### src/rtl/brent_kung_adder_pkg.sv
// Shared constants and elaboration helpers for the Brent-Kung adder.
package brent_kung_adder_pkg;

  localparam int BK_DEFAULT_WIDTH = 64;

  // True when n is a power of two no smaller than 2 (the tree needs full levels).
  function automatic bit bk_is_pow2(input int n);
    return (n >= 2) && ((n & (n - 1)) == 0);
  endfunction

endpackage

### src/rtl/brent_kung_adder_prefix_cell.sv
// Brent-Kung prefix operator: merges a high (G,P) group with the adjacent low group.
module bk_prefix_cell (
  input  logic g_hi,
  input  logic p_hi,
  input  logic g_lo,
  input  logic p_lo,
  output logic g_out,
  output logic p_out
);

  // Merged group generates if the high part generates, or propagates a low generate.
  assign g_out = g_hi | (p_hi & g_lo);
  assign p_out = p_hi & p_lo;

endmodule

### src/rtl/brent_kung_adder.sv
// Registered WIDTH-bit unsigned adder, carry-in 0, carries from a Brent-Kung prefix tree.
module brent_kung_adder
  import brent_kung_adder_pkg::*;
#(
  parameter int WIDTH = BK_DEFAULT_WIDTH
) (
  input  logic             clk,
  input  logic             rst_n,
  input  logic [WIDTH-1:0] a,
  input  logic [WIDTH-1:0] b,
  output logic [WIDTH-1:0] sum,
  output logic             cout
);

  localparam int LOGW = $clog2(WIDTH);

  if (!bk_is_pow2(WIDTH)) begin : g_bad_width
    $error("brent_kung_adder: WIDTH must be a power of two >= 2");
  end

  // Up-sweep: level 0 holds per-bit generate/propagate; level l builds groups of 2^l bits
  // ending at every index i with (i+1) a multiple of 2^l. Each level lives in its own
  // generate scope so no signal is both read and written across levels.
  for (genvar l = 0; l <= LOGW; l++) begin : g_up
    logic [WIDTH-1:0] g;
    logic [WIDTH-1:0] p;
    if (l == 0) begin : g_pre
      assign g = a & b;
      assign p = a ^ b;
    end else begin : g_lvl
      localparam int SPAN = 1 << l;
      localparam int HALF = SPAN / 2;
      for (genvar i = 0; i < WIDTH; i++) begin : g_bit
        if (((i + 1) % SPAN) == 0) begin : g_cell
          bk_prefix_cell u_cell (
            .g_hi  (g_up[l-1].g[i]),
            .p_hi  (g_up[l-1].p[i]),
            .g_lo  (g_up[l-1].g[i-HALF]),
            .p_lo  (g_up[l-1].p[i-HALF]),
            .g_out (g[i]),
            .p_out (p[i])
          );
        end else begin : g_pass
          assign g[i] = g_up[l-1].g[i];
          assign p[i] = g_up[l-1].p[i];
        end
      end
    end
  end

  // Down-sweep: stage s works at tree level l = LOGW - s and fills in the prefixes the
  // up-sweep skipped, so after the last stage every bit i holds the group 0..i.
  for (genvar s = 0; s < LOGW; s++) begin : g_dn
    logic [WIDTH-1:0] g;
    logic [WIDTH-1:0] p;
    if (s == 0) begin : g_root
      assign g = g_up[LOGW].g;
      assign p = g_up[LOGW].p;
    end else begin : g_lvl
      localparam int LVL  = LOGW - s;
      localparam int SPAN = 1 << LVL;
      localparam int HALF = SPAN / 2;
      for (genvar i = 0; i < WIDTH; i++) begin : g_bit
        if ((((i + 1) % SPAN) == HALF) && (i >= SPAN)) begin : g_cell
          bk_prefix_cell u_cell (
            .g_hi  (g_dn[s-1].g[i]),
            .p_hi  (g_dn[s-1].p[i]),
            .g_lo  (g_dn[s-1].g[i-HALF]),
            .p_lo  (g_dn[s-1].p[i-HALF]),
            .g_out (g[i]),
            .p_out (p[i])
          );
        end else begin : g_pass
          assign g[i] = g_dn[s-1].g[i];
          assign p[i] = g_dn[s-1].p[i];
        end
      end
    end
  end

  logic [WIDTH-1:0] g_pre_all;
  logic [WIDTH-1:0] p_bit;
  logic             unused_p_pre_all;

  assign g_pre_all = g_dn[LOGW-1].g;
  assign p_bit     = g_up[0].p;
  // The block-propagate prefixes have no consumer once carry-in is fixed at 0.
  assign unused_p_pre_all = ^g_dn[LOGW-1].p;

  logic [WIDTH-1:0] sum_d, sum_q;
  logic             cout_d, cout_q;

  // Sum bit i is the bit propagate XOR the carry into bit i (c_0 = 0, c_{i+1} = G[0..i]).
  always_comb begin
    // NOTE: every always_comb output gets a default first so no path can infer a latch.
    sum_d  = '0;
    cout_d = 1'b0;
    sum_d  = p_bit ^ {g_pre_all[WIDTH-2:0], 1'b0};
    cout_d = g_pre_all[WIDTH-1];
  end

  // Result register: cleared asynchronously, otherwise loads every cycle.
  always_ff @(posedge clk or negedge rst_n) begin
    // NOTE: state updates use non-blocking assignments so all flops sample pre-edge values.
    if (!rst_n) begin
      sum_q  <= '0;
      cout_q <= 1'b0;
    end else begin
      sum_q  <= sum_d;
      cout_q <= cout_d;
    end
  end

  assign sum  = sum_q;
  assign cout = cout_q;

endmodule

### config.mk
export PLATFORM = asap7
export DESIGN_NAME = brent_kung_adder
export DESIGN_NICKNAME = d
export VERILOG_FILES = /design/src/rtl/brent_kung_adder_pkg.sv /design/src/rtl/brent_kung_adder_prefix_cell.sv /design/src/rtl/brent_kung_adder.sv
export SDC_FILE = /design/constraint.sdc
export NUM_CORES = 1
export LEC_CHECK = 0
export ABC_AREA = 1
export BUFFER_PORTS_ARGS = -buffer_cell BUFx2_ASAP7_75t_R
export CORE_MARGIN = 2
export CORE_UTILIZATION = 55
export CORNER = TC
export CTS_CLUSTER_SIZE = 12
export DETAILED_ROUTE_END_ITERATION = 12
export PLACE_DENSITY = 0.84
export SYNTH_ARGS = -nofsm -noshare
export SYNTH_HDL_FRONTEND = slang
export SYNTH_HIERARCHICAL = 1
export SYNTH_MINIMUM_KEEP_SIZE = 0
export SYNTH_SLANG_ARGS = --single-unit
### constraint.sdc
# times in ps, capacitances in fF
create_clock -name clk -period 1150 [get_ports clk]
set_clock_uncertainty 20 [all_clocks]
set_input_delay 172.5 -clock clk [delete_from_list [all_inputs] [get_ports clk]]
set_output_delay 172.5 -clock clk [all_outputs]
set_load 1 [all_outputs]
### Yosys cells after proc, flatten, opt, wreduce, memory -nomap -nowiden

Cells that the tools add are included.

| storage, ports and cells | value |
|---|---|
| register bits | 65 |
| input port bits | 130 |
| output and inout port bits | 65 |

| cells by class | value |
|---|---|
| bitwise logic cells | 300 |

Operators with widths:

| operator | number |
|---|---|
| 1-bit bitwise AND | 177 |
| 64-bit XOR | 2 |
| 1-bit OR | 120 |
| 64-bit bitwise AND | 1 |

### Depth between registers and ports, before layout

Gate-level depths: netlist of the first run.

| depth | value |
|---|---|
| depth after elaboration | 22 |
| gate-level depth with buffers | 22 |
| gate-level depth less buffers | 22 |

### Hierarchy

The synthesis of the first run kept the hierarchy.

Modules (own cells, without submodules):

| module | times used | cells each | area each (um2) | sequential area each (um2) |
|---|---|---|---|---|
| brent_kung_adder | 1 | 322 | 54.413 | 24.640 |
| bk_prefix_cell | 120 | 3 | 0.262 | 0.000 |

### Least setup slack after synthesis of the first run

Ideal clock, no wire load.

| path | value |
|---|---|
| kind | input to register |
| from | input b[1] |
| to | register sum_q[63] (netlist: sum[63]) |
| arrival time | 521.1 ps |
| required time | 1106.7 ps |
| path slack | 585.6 ps |
| stages on the path | 22 |
| buffers on the path | 0 |
| cell sequence | XOR2x2 -> AOI21x1 -> INVx2 -> AOI21x1 -> INVx2 -> AOI21x1 -> INVx2 -> AOI21x1 -> INVx2 -> AOI21x1 -> INVx2 -> AOI21x1 -> INVx2 -> AOI21x1 -> INVx2 -> AOI21x1 -> INVx2 -> AOI21x1 -> INVx2 -> AOI21x1 -> INVx2 -> XOR2x1 |

| between the ends | value |
|---|---|
| longest elaborated chain between the ends | 22 |

Ends and longest elaborated chain:

| what | line | source |
|---|---|---|
| start, declared | brent_kung_adder.sv:10 | `input logic [WIDTH-1:0] b,` |
| 64-bit XOR | brent_kung_adder.sv:29 | `assign p = a ^ b;` |
| 1-bit bitwise AND | brent_kung_adder_prefix_cell.sv:12 | `assign g_out = g_hi \| (p_hi & g_lo);` |
| 1-bit OR (*) | brent_kung_adder_prefix_cell.sv:12 |  |
| via g_dn[0].g[1] | brent_kung_adder.sv:54 | `logic [WIDTH-1:0] g;` |
| 1-bit bitwise AND (*) | brent_kung_adder_prefix_cell.sv:12 |  |
| 1-bit OR (*) | brent_kung_adder_prefix_cell.sv:12 |  |
| via g_dn[0].g[3] | brent_kung_adder.sv:54 |  |
| 1-bit bitwise AND (*) | brent_kung_adder_prefix_cell.sv:12 |  |
| (+1 left out) | - |  |
| via g_dn[0].g[7] | brent_kung_adder.sv:54 |  |
| (+2 left out) | - |  |
| via g_dn[0].g[15] | brent_kung_adder.sv:54 |  |
| (+2 left out) | - |  |
| via g_dn[0].g[31] | brent_kung_adder.sv:54 |  |
| (+2 left out) | - |  |
| via g_dn[1].g[47] | brent_kung_adder.sv:54 |  |
| (+2 left out) | - |  |
| via g_dn[2].g[55] | brent_kung_adder.sv:54 |  |
| (+2 left out) | - |  |
| via g_dn[3].g[59] | brent_kung_adder.sv:54 |  |
| 1-bit bitwise AND (*) | brent_kung_adder_prefix_cell.sv:12 |  |
| 1-bit OR (*) | brent_kung_adder_prefix_cell.sv:12 |  |
| via g_dn[4].g[61] | brent_kung_adder.sv:54 |  |
| 1-bit bitwise AND (*) | brent_kung_adder_prefix_cell.sv:12 |  |
| 1-bit OR (*) | brent_kung_adder_prefix_cell.sv:12 |  |
| via g_dn[5].g[62] | brent_kung_adder.sv:54 |  |
| 64-bit XOR (*) | brent_kung_adder.sv:98 | `sum_d = p_bit ^ {g_pre_all[WIDTH-2:0], 1'b0};` |
| via sum_d[63] | brent_kung_adder.sv:90 | `logic [WIDTH-1:0] sum_d, sum_q;` |
| end signal, assigned | brent_kung_adder.sv:109 | `sum_q <= sum_d;` |
| end, declared | brent_kung_adder.sv:90 |  |

The timed path passes the listed nets; every way through them passes the cells marked *.

### Final worst setup path of the first run

| path | value |
|---|---|
| from | input b[1] |
| to | register sum_q[63] (netlist: sum[63]) |

| between the ends | value |
|---|---|
| longest elaborated chain between the ends | 22 |

Ends and longest elaborated chain:

| what | line | source |
|---|---|---|
| 64-bit XOR | brent_kung_adder.sv:29 |  |
| via g_up[0].p[1] | brent_kung_adder.sv:26 | `logic [WIDTH-1:0] p;` |
| 1-bit bitwise AND | brent_kung_adder_prefix_cell.sv:12 |  |
| 1-bit OR | brent_kung_adder_prefix_cell.sv:12 |  |
| via g_dn[0].g[1] | brent_kung_adder.sv:54 |  |
| 1-bit bitwise AND | brent_kung_adder_prefix_cell.sv:12 |  |
| 1-bit OR | brent_kung_adder_prefix_cell.sv:12 |  |
| via g_dn[0].g[3] | brent_kung_adder.sv:54 |  |
| (+2 left out) | - |  |
| via g_dn[0].g[7] | brent_kung_adder.sv:54 |  |
| (+2 left out) | - |  |
| via g_dn[0].g[15] | brent_kung_adder.sv:54 |  |
| (+2 left out) | - |  |
| via g_dn[0].g[31] | brent_kung_adder.sv:54 |  |
| (+2 left out) | - |  |
| via g_dn[1].g[47] | brent_kung_adder.sv:54 |  |
| (+2 left out) | - |  |
| via g_dn[2].g[55] | brent_kung_adder.sv:54 |  |
| (+2 left out) | - |  |
| via g_dn[3].g[59] | brent_kung_adder.sv:54 |  |
| 1-bit bitwise AND | brent_kung_adder_prefix_cell.sv:12 |  |
| 1-bit OR | brent_kung_adder_prefix_cell.sv:12 |  |
| via g_dn[4].g[61] | brent_kung_adder.sv:54 |  |
| 1-bit bitwise AND | brent_kung_adder_prefix_cell.sv:12 |  |
| 1-bit OR | brent_kung_adder_prefix_cell.sv:12 |  |
| via g_dn[5].g[62] | brent_kung_adder.sv:54 |  |
| 64-bit XOR | brent_kung_adder.sv:98 |  |
| via sum_d[63] | brent_kung_adder.sv:90 |  |

The timed path passes the listed nets, and every way through them passes these cells.

==> results.md, run 1 <==
- RSZ-0062 raised after global routing: no
- Fin Setup TNS: 0 ps
- Die footprint: 259 um^2
- Final setup violation count: 0
- Die height: 16.1 um
- Root buffer cell: BUFx4
- Mean Syn Cell Area: 0.130 um^2
- Warnings, synthesis: 152
- Antenna-violating nets left: 0
- Crit-path cells: BUFx2, XOR2x2, AOI21x1, INVx2, AOI21x1, INVx2, AOI21x1, INVx2, AOI21x1, INVx2, AOI21x1, INVx2, AOI21x1, INVx2, AOI21x1, INVx2, AOI21x1, INVx2, AOI21x1, INVx2, AOI21x1, INVx2, XOR2x1
- Period utilization: 0.471
- All-Layer GR Usage: 0.0792
- Leakage: 71.1 nW
- Die X: 16.1 um
- Clk slew on worst S/H paths: 21 ps
- Critical Path RT: 1184 ps
- Post-CTS resize count: 0
- Hold Path Class: input pin to flop
- M4 routed WL: 244 um
- Num Clock Sinks: 65
- Post-layout nets: 1019
- Antenna diode count: 0
- # fillers: 757
- Status: complete, no violations
- Share of cells above drive strength 1: 0.577
- Switch Pwr: 0.0855 mW
- Gpl congestion: 0.601
- Critical path class: input pin to flop
- Post-Route WL: 1630 um
- Busiest grt layer: M3
- WL M3: 743 um
- CP max stage cell: XOR2x2
- Area grow syn2layout: 26.6%
- Slew Limit Fails: 0
- Sw frac: 0.346
- Average wire per standard cell: 1.66 um
- HPWL Detailed: 1490 um
- CP Capture Type: flop
- Cts hold-fix bufs: 0
- CP bufs+invs: 11
- Cells on Worst Hold Path: 2
- Clock Path Buffers: 2
- Initial Util: 0.564
- Global-route track usage on M2: 0.127
- Area post-placement: 100 um^2
- Max_cap viols: 0
- Largest stage delay, worst path: 32 ps
- Final cell count without fillers: 981
- M4 GRT Util: 0.0583
- Period minus WS final: 542 ps
- GR Util M3: 0.155
- Total number of vias: 5275
- Final Hold Fails: 0
- Synth Instances: 619
- Largest net degree at the start of global routing: 66
- Setup Fix Bufs, Post-CTS: 0
- Comb power frac: 0.457
- Grt ovf: 0
- Placement Rows: 44
- Via density: 5.38
- Ports: 195
- Worst Max-Slew Pin Slew: 219 ps
- Core Region: 142 um^2
- Max-slew headroom: 0.316
- Hold path start: a[0]
- First-pass GRT wire length: 2650 um
- M2 wire length: 468 um
- Worst Path Arrival: 576 ps
- Htree depth: 3
- Final core occ: 0.715
- Sequential Area: 24.6 um^2
- Internal power: 0.162 mW
- Post-Syn Area: 80.4 um^2
- Vias in the first global route: 5715
- TritonCTS clock tree: done
- VDD IR-drop max: 0.000787 V
- Final Cell Area: 102 um^2
- 1st-iter DRT viols: 65
- Drc violations: 0
- Buffers added on ports: 194
- Area taken by multi-input logic gates: 45.9 um^2
- CP startpoint kind: input pin
- Placed cell count: 966
- Power Dens Cells: 2430 mW/mm^2
- Clock power frac: 0.207
- Crit-path leading delay family: buffers and inverters
- Sequential power share: 0.336
- Fmax: 1840 MHz
- Cts bufs inserted: 9
- Pwr Total: 0.247 mW
- CP max FO: 7
- WHS Endpoint: sum[0]
- First-pass DRT Iterations: 3
[layout make-up]
cell class / instances / share of cell area
multi-input cells: 368 / 0.451
tie cells: 65 / 0.0279
clock inverters: 1 / 0.000716
flip-flops and latches: 65 / 0.242
clock buffers: 14 / 0.0172
well taps: 88 / 0.0252
repair buffers: 195 / 0.140
inverters: 185 / 0.0967
[cell usage in the layout (no fill, tap or decap)]
| cell | n |
|---|---|
| AND2x2 | 121 |
| AOI21x1 | 120 |
| BUFx10 | 2 |
| BUFx2 | 195 |
| BUFx3 | 1 |
| BUFx4 | 9 |
| BUFx8 | 2 |
| DFFASRHQNx1 | 65 |
| INVx1 | 65 |
| INVx2 | 120 |
| INVx3 | 1 |
| TIEHIx1 | 65 |
| XOR2x1 | 63 |
| XOR2x2 | 64 |
[how the worst max path moves through the flow]
stage / slack, ps / startpoint / depth (start not counted) / to
floorplan: 587 / b[1] / 22 / sum[63]
global placement: 545 / b[1] / 23 / sum[63]
detailed placement: 541 / b[1] / 23 / sum[63]
CTS: 608 / b[1] / 23 / sum[63]
global route: 590 / a[1] / 23 / sum[63]
finish: 608 / b[1] / 23 / sum[63]
[state kept, by name, summed over array words and instances (netlist names)]
register  flops
cout          1
sum          64
[metrics by stage]
step           setup WS [ps]  hold WS (ps)
2_1_floorplan            587           131
3_3_place_gp             545           183
3_5_place_dp             541           184
4_1_cts                  608           113
5_1_grt                  590           111
6_report                 608           116
[layer usage]
metal  vias to the layer above  part of all wire
M4                         115              0.15
M2                        2693              0.29
M1                        2189                 -
M6                           0                 0
M3                         278              0.46
M7                           -                 0
M5                           0              0.10
[power by group through the flow]
stage	sequential, mW	combinational [mW]	clock [mW]
after floorplan	0.0844	0.0789	0
after global placement	0.0847	0.112	0
after detailed placement	0.0849	0.114	0
after CTS	0.0832	0.114	0.0520
after global routing	0.0839	0.120	0.0545
final	0.0831	0.113	0.0512
(Power assumes the default switching activity.)
==> inputs of run 2 (changes only) <==
CORE_UTILIZATION = 49   (was 55)
PLACE_DENSITY = 0.79   (was 0.84)
clock period = 460 ps   (was 1150 ps; I/O delays follow)
==> results.md, run 2 (synthesized netlist as in run 1, its figures left out) <==
- Status: complete, no violations
- Die height: 16.8 um (+4.5%)
- TritonCTS clock tree: done
- Root buffer cell: BUFx4
- CP max FO: 4 (-3)
- First-pass DRT Iterations: 3 (unchanged)
- Worst Path Arrival: 419 ps (-157 ps)
- Area grow syn2layout: 27.3%
- Worst Setup SP: b[1]
- CP Depth: 23 (unchanged)
- Via density: 5.31 (-1.2%)
- Num Clock Sinks: 65 (unchanged)
- Cells on Worst Hold Path: 2 (unchanged)
- CP bufs+invs: 11 (unchanged)
- CP Capture Type: flop
- WHS Endpoint: sum[0]
- Final Hold Fails: 0 (unchanged)
- Post-CTS resize count: 0 (unchanged)
- Grt ovf: 0 (unchanged)
- Post-Route WL: 1540 um (-5.1%)
- Fmax: 2600 MHz
- Post-layout nets: 1023 (+0.39%)
- Period utilization: 0.836
- Die X: 16.8 um (+4.5%)
- Max-slew headroom: 0.316 (about the same)
- Clock Path Buffers: 2 (unchanged)
- Power Dens Cells: 6050 mW/mm^2 (+150%)
- Crit-path cells: BUFx2, XOR2x2, AOI21x1, INVx2, AOI21x1, INVx2, AOI21x1, INVx2, AOI21x1, INVx2, AOI21x1, INVx2, AOI21x1, INVx2, AOI21x1, INVx2, AOI21x1, INVx2, AOI21x1, INVx2, AOI21x1, INVx2, XOR2x1
- Critical path class: input pin to flop
- RSZ-0062 raised after global routing: no
- Antenna-violating nets left: 0 (unchanged)
- Crit-path leading delay family: compound AO/OA/AOI/OAI gates
- All-Layer GR Usage: 0.0685 (-0.0107)
- HPWL Detailed: 1400 um (-6.4%)
- Share of cells above drive strength 1: 0.579 (+0.00236)
- CP max stage cell: XOR2x2
- Max reg flops: 64 (unchanged)
- Clock power frac: 0.209 (+0.002)
- Fin Setup TNS: 0 ps (unchanged)
- Comb power frac: 0.455 (-0.002)
- WL M3: 687 um (-7.5%)
- Total number of vias: 5258 (-0.32%)
- Worst Max-Slew Pin Slew: 219 ps (-0.00180 ps)
- CP startpoint kind: input pin
- Placement Rows: 46 (+4.5%)
- Buffers added on ports: 194 (unchanged)
- Clk slew on worst S/H paths: 21 ps (about the same)
- M4 routed WL: 203 um (-17%)
- Final setup violation count: 0 (unchanged)
- Setup Fix Bufs, Post-CTS: 0 (unchanged)
- Sw frac: 0.344 (-0.00159)
- Core Region: 158 um^2 (+11%)
- Largest stage delay, worst path: 31 ps (about the same)
- Ports: 195 (unchanged)
- Die footprint: 283 um^2 (+9.1%)
- Slew Limit Fails: 0 (unchanged)
- Average wire per standard cell: 1.56 um (-6.0%)
- Gpl congestion: 0.571 (-5.0%)
- Initial Util: 0.508 (-0.0566)
- M2 wire length: 497 um (+6.2%)
- Cts bufs inserted: 9 (unchanged)
- Antenna diode count: 0 (unchanged)
- Critical Path RT: 494 ps (-690 ps)
- Hold path start: a[0]
- Most frequent cells in the layout: 196 x BUFx2, 121 x AND2x2, 120 x AOI21x1, 120 x INVx2
- VDD IR-drop max: 0.00144 V (+83%)
- Sequential power share: 0.336 (about the same)
- Vias in the first global route: 5374 (-6.0%)
- Cts hold-fix bufs: 0 (unchanged)
- 1st-iter DRT viols: 59 (-9.2%)
- First-pass GRT wire length: 2490 um (-6.3%)
- # fillers: 918 (+21%)
- Internal power: 0.406 mW (+150%)
- Hold Path Class: input pin to flop
- Largest net degree at the start of global routing: 66 (unchanged)
- Leakage: 71.6 nW (+0.59%)
- Pwr Total: 0.619 mW (+150%)
- Max_cap viols: 0 (unchanged)
- Htree depth: 3 (unchanged)
- Commonest non-fill, non-tap cell in the layout: BUFx2
- Drc violations: 0 (unchanged)
- Switch Pwr: 0.213 mW (+150%)
- Period minus WS final: 385 ps
==> run 2: changes by cell type in the layout (fill, tap and decap cells not counted) <==
cell,delta
BUFx3,+4
BUFx8,+1
BUFx2,+1
BUFx10,-1
==> run 2: how the worst max path moves through the flow <==
stage,to,slack (ps)
after global placement,sum[63],11
after detailed placement,sum[63],7
after CTS,sum[63],76
after floorplan,sum[63],0.6
after global routing,sum[63],60
final,sum[63],75
==> run 2: layer usage <==
| layer | track usage | up-vias | share of wire |
|---|---|---|---|
| M1 | - | 2195 | - |
| M4 | 0.0430 | 133 | 0.13 |
| M3 | 0.130 | 278 | 0.45 |
| M6 | 0 | 2 | 0 |
| M7 | 0 | - | 0 |
| M2 | 0.122 | 2646 | 0.32 |
| M5 | 0.0441 | 4 | 0.099 |
==> run 2: power groups by stage <==
stage	Combinational, mW	Sequential, mW	Clock (mW)
finish	0.282	0.208	0.129
global placement	0.285	0.212	0
floorplan	0.197	0.211	0
global route	0.300	0.209	0.138
detailed placement	0.286	0.212	0
CTS	0.287	0.208	0.132
==> run 2: area by class of cell <==
cell class | instances | area (um^2) | area share
clock buffer | 15 | 1.79 | 0.0175
clock inverter | 1 | 0.0729 | 0.000712
inverter | 185 | 9.84 | 0.0962
multi-input combinational | 368 | 45.9 | 0.448
sequential | 65 | 24.6 | 0.241
tap | 92 | 2.68 | 0.0262
tie | 65 | 2.84 | 0.0278
timing repair buffer | 199 | 14.6 | 0.142
==> run 2: metrics by stage <==
step	util	hold WS (ps)	setup WS, ps	cells	cell area [um^2]
floorplan	-	27.8	0.556	683	83.2
global placement	0.635	80.1	10.7	974	100
detailed placement	0.635	80.5	7.18	974	100
CTS	0.646	9.63	75.9	990	102
global route	0.646	7.65	59.5	990	102
finish	0.646	11.8	75.2	990	102
==> inputs of run 3 (changes only) <==
clock period = 315 ps   (was 460 ps; I/O delays follow)
==> results.md, run 3 (synthesized netlist as in run 1, its figures left out) <==
- Clock power frac: 0.205 (-0.004)
- Period utilization: 1.03
- VDD IR-drop max: 0.00249 V (+73%)
- CP max FO: 3 (-1)
- Final Cell Area: 119 um^2 (+16%)
- Switch Pwr: 0.336 mW (+58%)
- Final setup violation count: 14 (+14)
- Die X: 16.8 um (unchanged)
- Antenna diode count: 0 (unchanged)
- Pre-CTS setup slack: -85.5 ps (-92.7 ps)
- Share of cells above drive strength 1: 0.646 (+0.0670)
- Critical Path RT: 339 ps (-155 ps)
- Worst setup margin: -10.4 ps (-85.6 ps)
- CP max stage cell: XOR2x2
- Via density: 5.09 (-4.1%)
- Status: finished, violations left
- Antenna-violating nets left: 0 (unchanged)
- Post-Route WL: 1690 um (+9.6%)
- Largest stage delay, worst path: 31 ps (about the same)
- M4 GRT Util: 0.0486 (+0.00555)
- All-Layer GR Usage: 0.0750 (+0.00657)
- Critical path class: input pin to flop
- Fin Setup TNS: -68.8 ps (-68.8 ps)
- CP Capture Type: flop
- Clk slew on worst S/H paths: 24 ps (+3 ps)
- Max_cap viols: 0 (unchanged)
- Vias in the first global route: 6140 (+14%)
- Pwr Total: 1.02 mW (+65%)
- Most frequent cells in the layout: 195 x BUFx2, 151 x BUFx3, 120 x AOI21x1, 120 x INVx2, 118 x AND2x2
- Initial Util: 0.508 (unchanged)
- Commonest non-fill, non-tap cell in the layout: BUFx2
- Htree depth: 3 (unchanged)
- Total number of vias: 5907 (+12%)
- Ports: 195 (unchanged)
- Sequential power share: 0.298 (-0.038)
- Num Clock Sinks: 65 (unchanged)
- Average wire per standard cell: 1.46 um (-6.5%)
- Period minus WS final: 325 ps
- Hold path start: b[0]
- Leakage: 93.8 nW (+31%)
- M2 wire length: 516 um (+3.8%)
- Die height: 16.8 um (unchanged)
- Cells on Worst Hold Path: 4 (+2)
- WHS Endpoint: sum[1]
- Largest net degree at the start of global routing: 66 (unchanged)
- Buffers added on ports: 194 (unchanged)
- Failing checks: setup timing
- Area post-placement: 113 um^2 (+12%)
- GR Util M3: 0.154 (+0.0243)
- Comb power frac: 0.498 (+0.043)
- CP startpoint kind: input pin
- Fmax: 3070 MHz
- Final Hold Fails: 0 (unchanged)
- Crit-path cells: BUFx12f, XOR2x2, AOI21x1, INVx2, AOI21x1, INVx2, AOI21x1, INVx2, AOI21x1, INVx2, AOI21x1, INVx2, AOI21x1, INVx2, AOI21x1, INVx2, AOI21x1, INVx2, AOI21x1, INVx2, AOI21x1, INVx2, XOR2x1
- Placed cell count: 1113 (+14%)
- Worst Max-Slew Pin Slew: 133 ps (-85.7 ps)
- Hold Path Class: input pin to flop
- Die footprint: 283 um^2 (unchanged)
- Post-layout nets: 1193 (+17%)
- Drc violations: 0 (unchanged)
- Sw frac: 0.330 (-0.0149)
- Worst Path Arrival: 349 ps (-70 ps)
- HPWL Detailed: 1490 um (+7.1%)
- Internal power: 0.683 mW (+68%)
- Global-route track usage on M2: 0.127 (+0.00446)
- Gpl congestion: 0.563 (-1.4%)
- Slew Limit Fails: 0 (unchanged)
- Grt ovf: 0 (unchanged)
- Busiest grt layer: M3
- Max-slew headroom: 0.584 (+0.268)
- Power Dens Cells: 8550 mW/mm^2 (+41%)
- First-pass GRT wire length: 2740 um (+10%)
- RSZ-0062 raised after global routing: yes
- WL M3: 811 um (+18%)
- Root buffer cell: BUFx4
- Max reg flops: 64 (unchanged)
- Final cell count without fillers: 1160 (+17%)
- Clock Path Buffers: 2 (unchanged)
- Area grow syn2layout: 48.3%
- Core Region: 158 um^2 (unchanged)
- Placement Rows: 46 (unchanged)
- Cts bufs inserted: 9 (unchanged)
- TritonCTS clock tree: done
- M4 routed WL: 221 um (+8.9%)
- 1st-iter DRT viols: 40 (-32%)
- First-pass DRT Iterations: 3 (unchanged)
## run 3: cell count changes in the layout (fill, tap and decap cells not counted), sizes merged
cell	change
BUF	+169
INV	+1
## run 3: final cells by class
cell class / instances / area [um^2]
clock buffers: 14 / 1.91
clock inverters: 2 / 0.160
fillers: 821 / 39.1
inverters: 185 / 9.84
multi-input cells: 368 / 46.0
flip-flops and latches: 65 / 24.6
well taps: 92 / 2.68
tie cells: 65 / 2.84
repair buffers: 369 / 31.1
## run 3: power by group through the flow
stage / clock [mW] / combinational [mW] / sequential, mW
6_report: 0.209 / 0.507 / 0.303
5_1_grt: 0.221 / 0.537 / 0.306
4_1_cts: 0.212 / 0.506 / 0.304
3_5_place_dp: 0 / 0.491 / 0.310
3_3_place_gp: 0 / 0.486 / 0.309
2_1_floorplan: 0 / 0.288 / 0.308
## run 3: repair_timing
item | 4_1_cts | 5_1_grt
pin swaps | 47 | 25
hold buffers | 16 | 5
gates resized for setup | 48 | 14
setup endpoints to repair | 16 | 18
endpoints found under the hold margin | 74 | 6
setup buffers | 5 | 5
## run 3: worst max-delay path by stage
stage,startpoint,end,slack (ps)
global placement,b[7],sum[63],-79
detailed placement,a[7],sum[47],-86
finish,b[11],sum[63],-10
CTS,a[5],sum[63],-7
global route,b[11],sum[63],-22
floorplan,b[1],sum[63],-123
## run 3: metal layers
layer | share of wire | vias to the layer above
M5 | 0.082 | 0
M4 | 0.13 | 135
M1 | - | 2525
M2 | 0.31 | 2949
M3 | 0.48 | 298
M7 | 0 | -
M6 | 0 | 0
## run 3: worst max-delay path: cells and delay by family
kind | cells | cell delay [ps]
xor+xnor | 2 | 42
buf+inv | 11 | 113
compound gates | 10 | 144
## run 3: per-stage QoR
stage	hold WS [ps]	util
after CTS	0.0264	0.744
after detailed placement	58.5	0.712
after global placement	58.0	0.712
after global routing	3.13	0.753
final	7.70	0.753
after floorplan	6.09	-
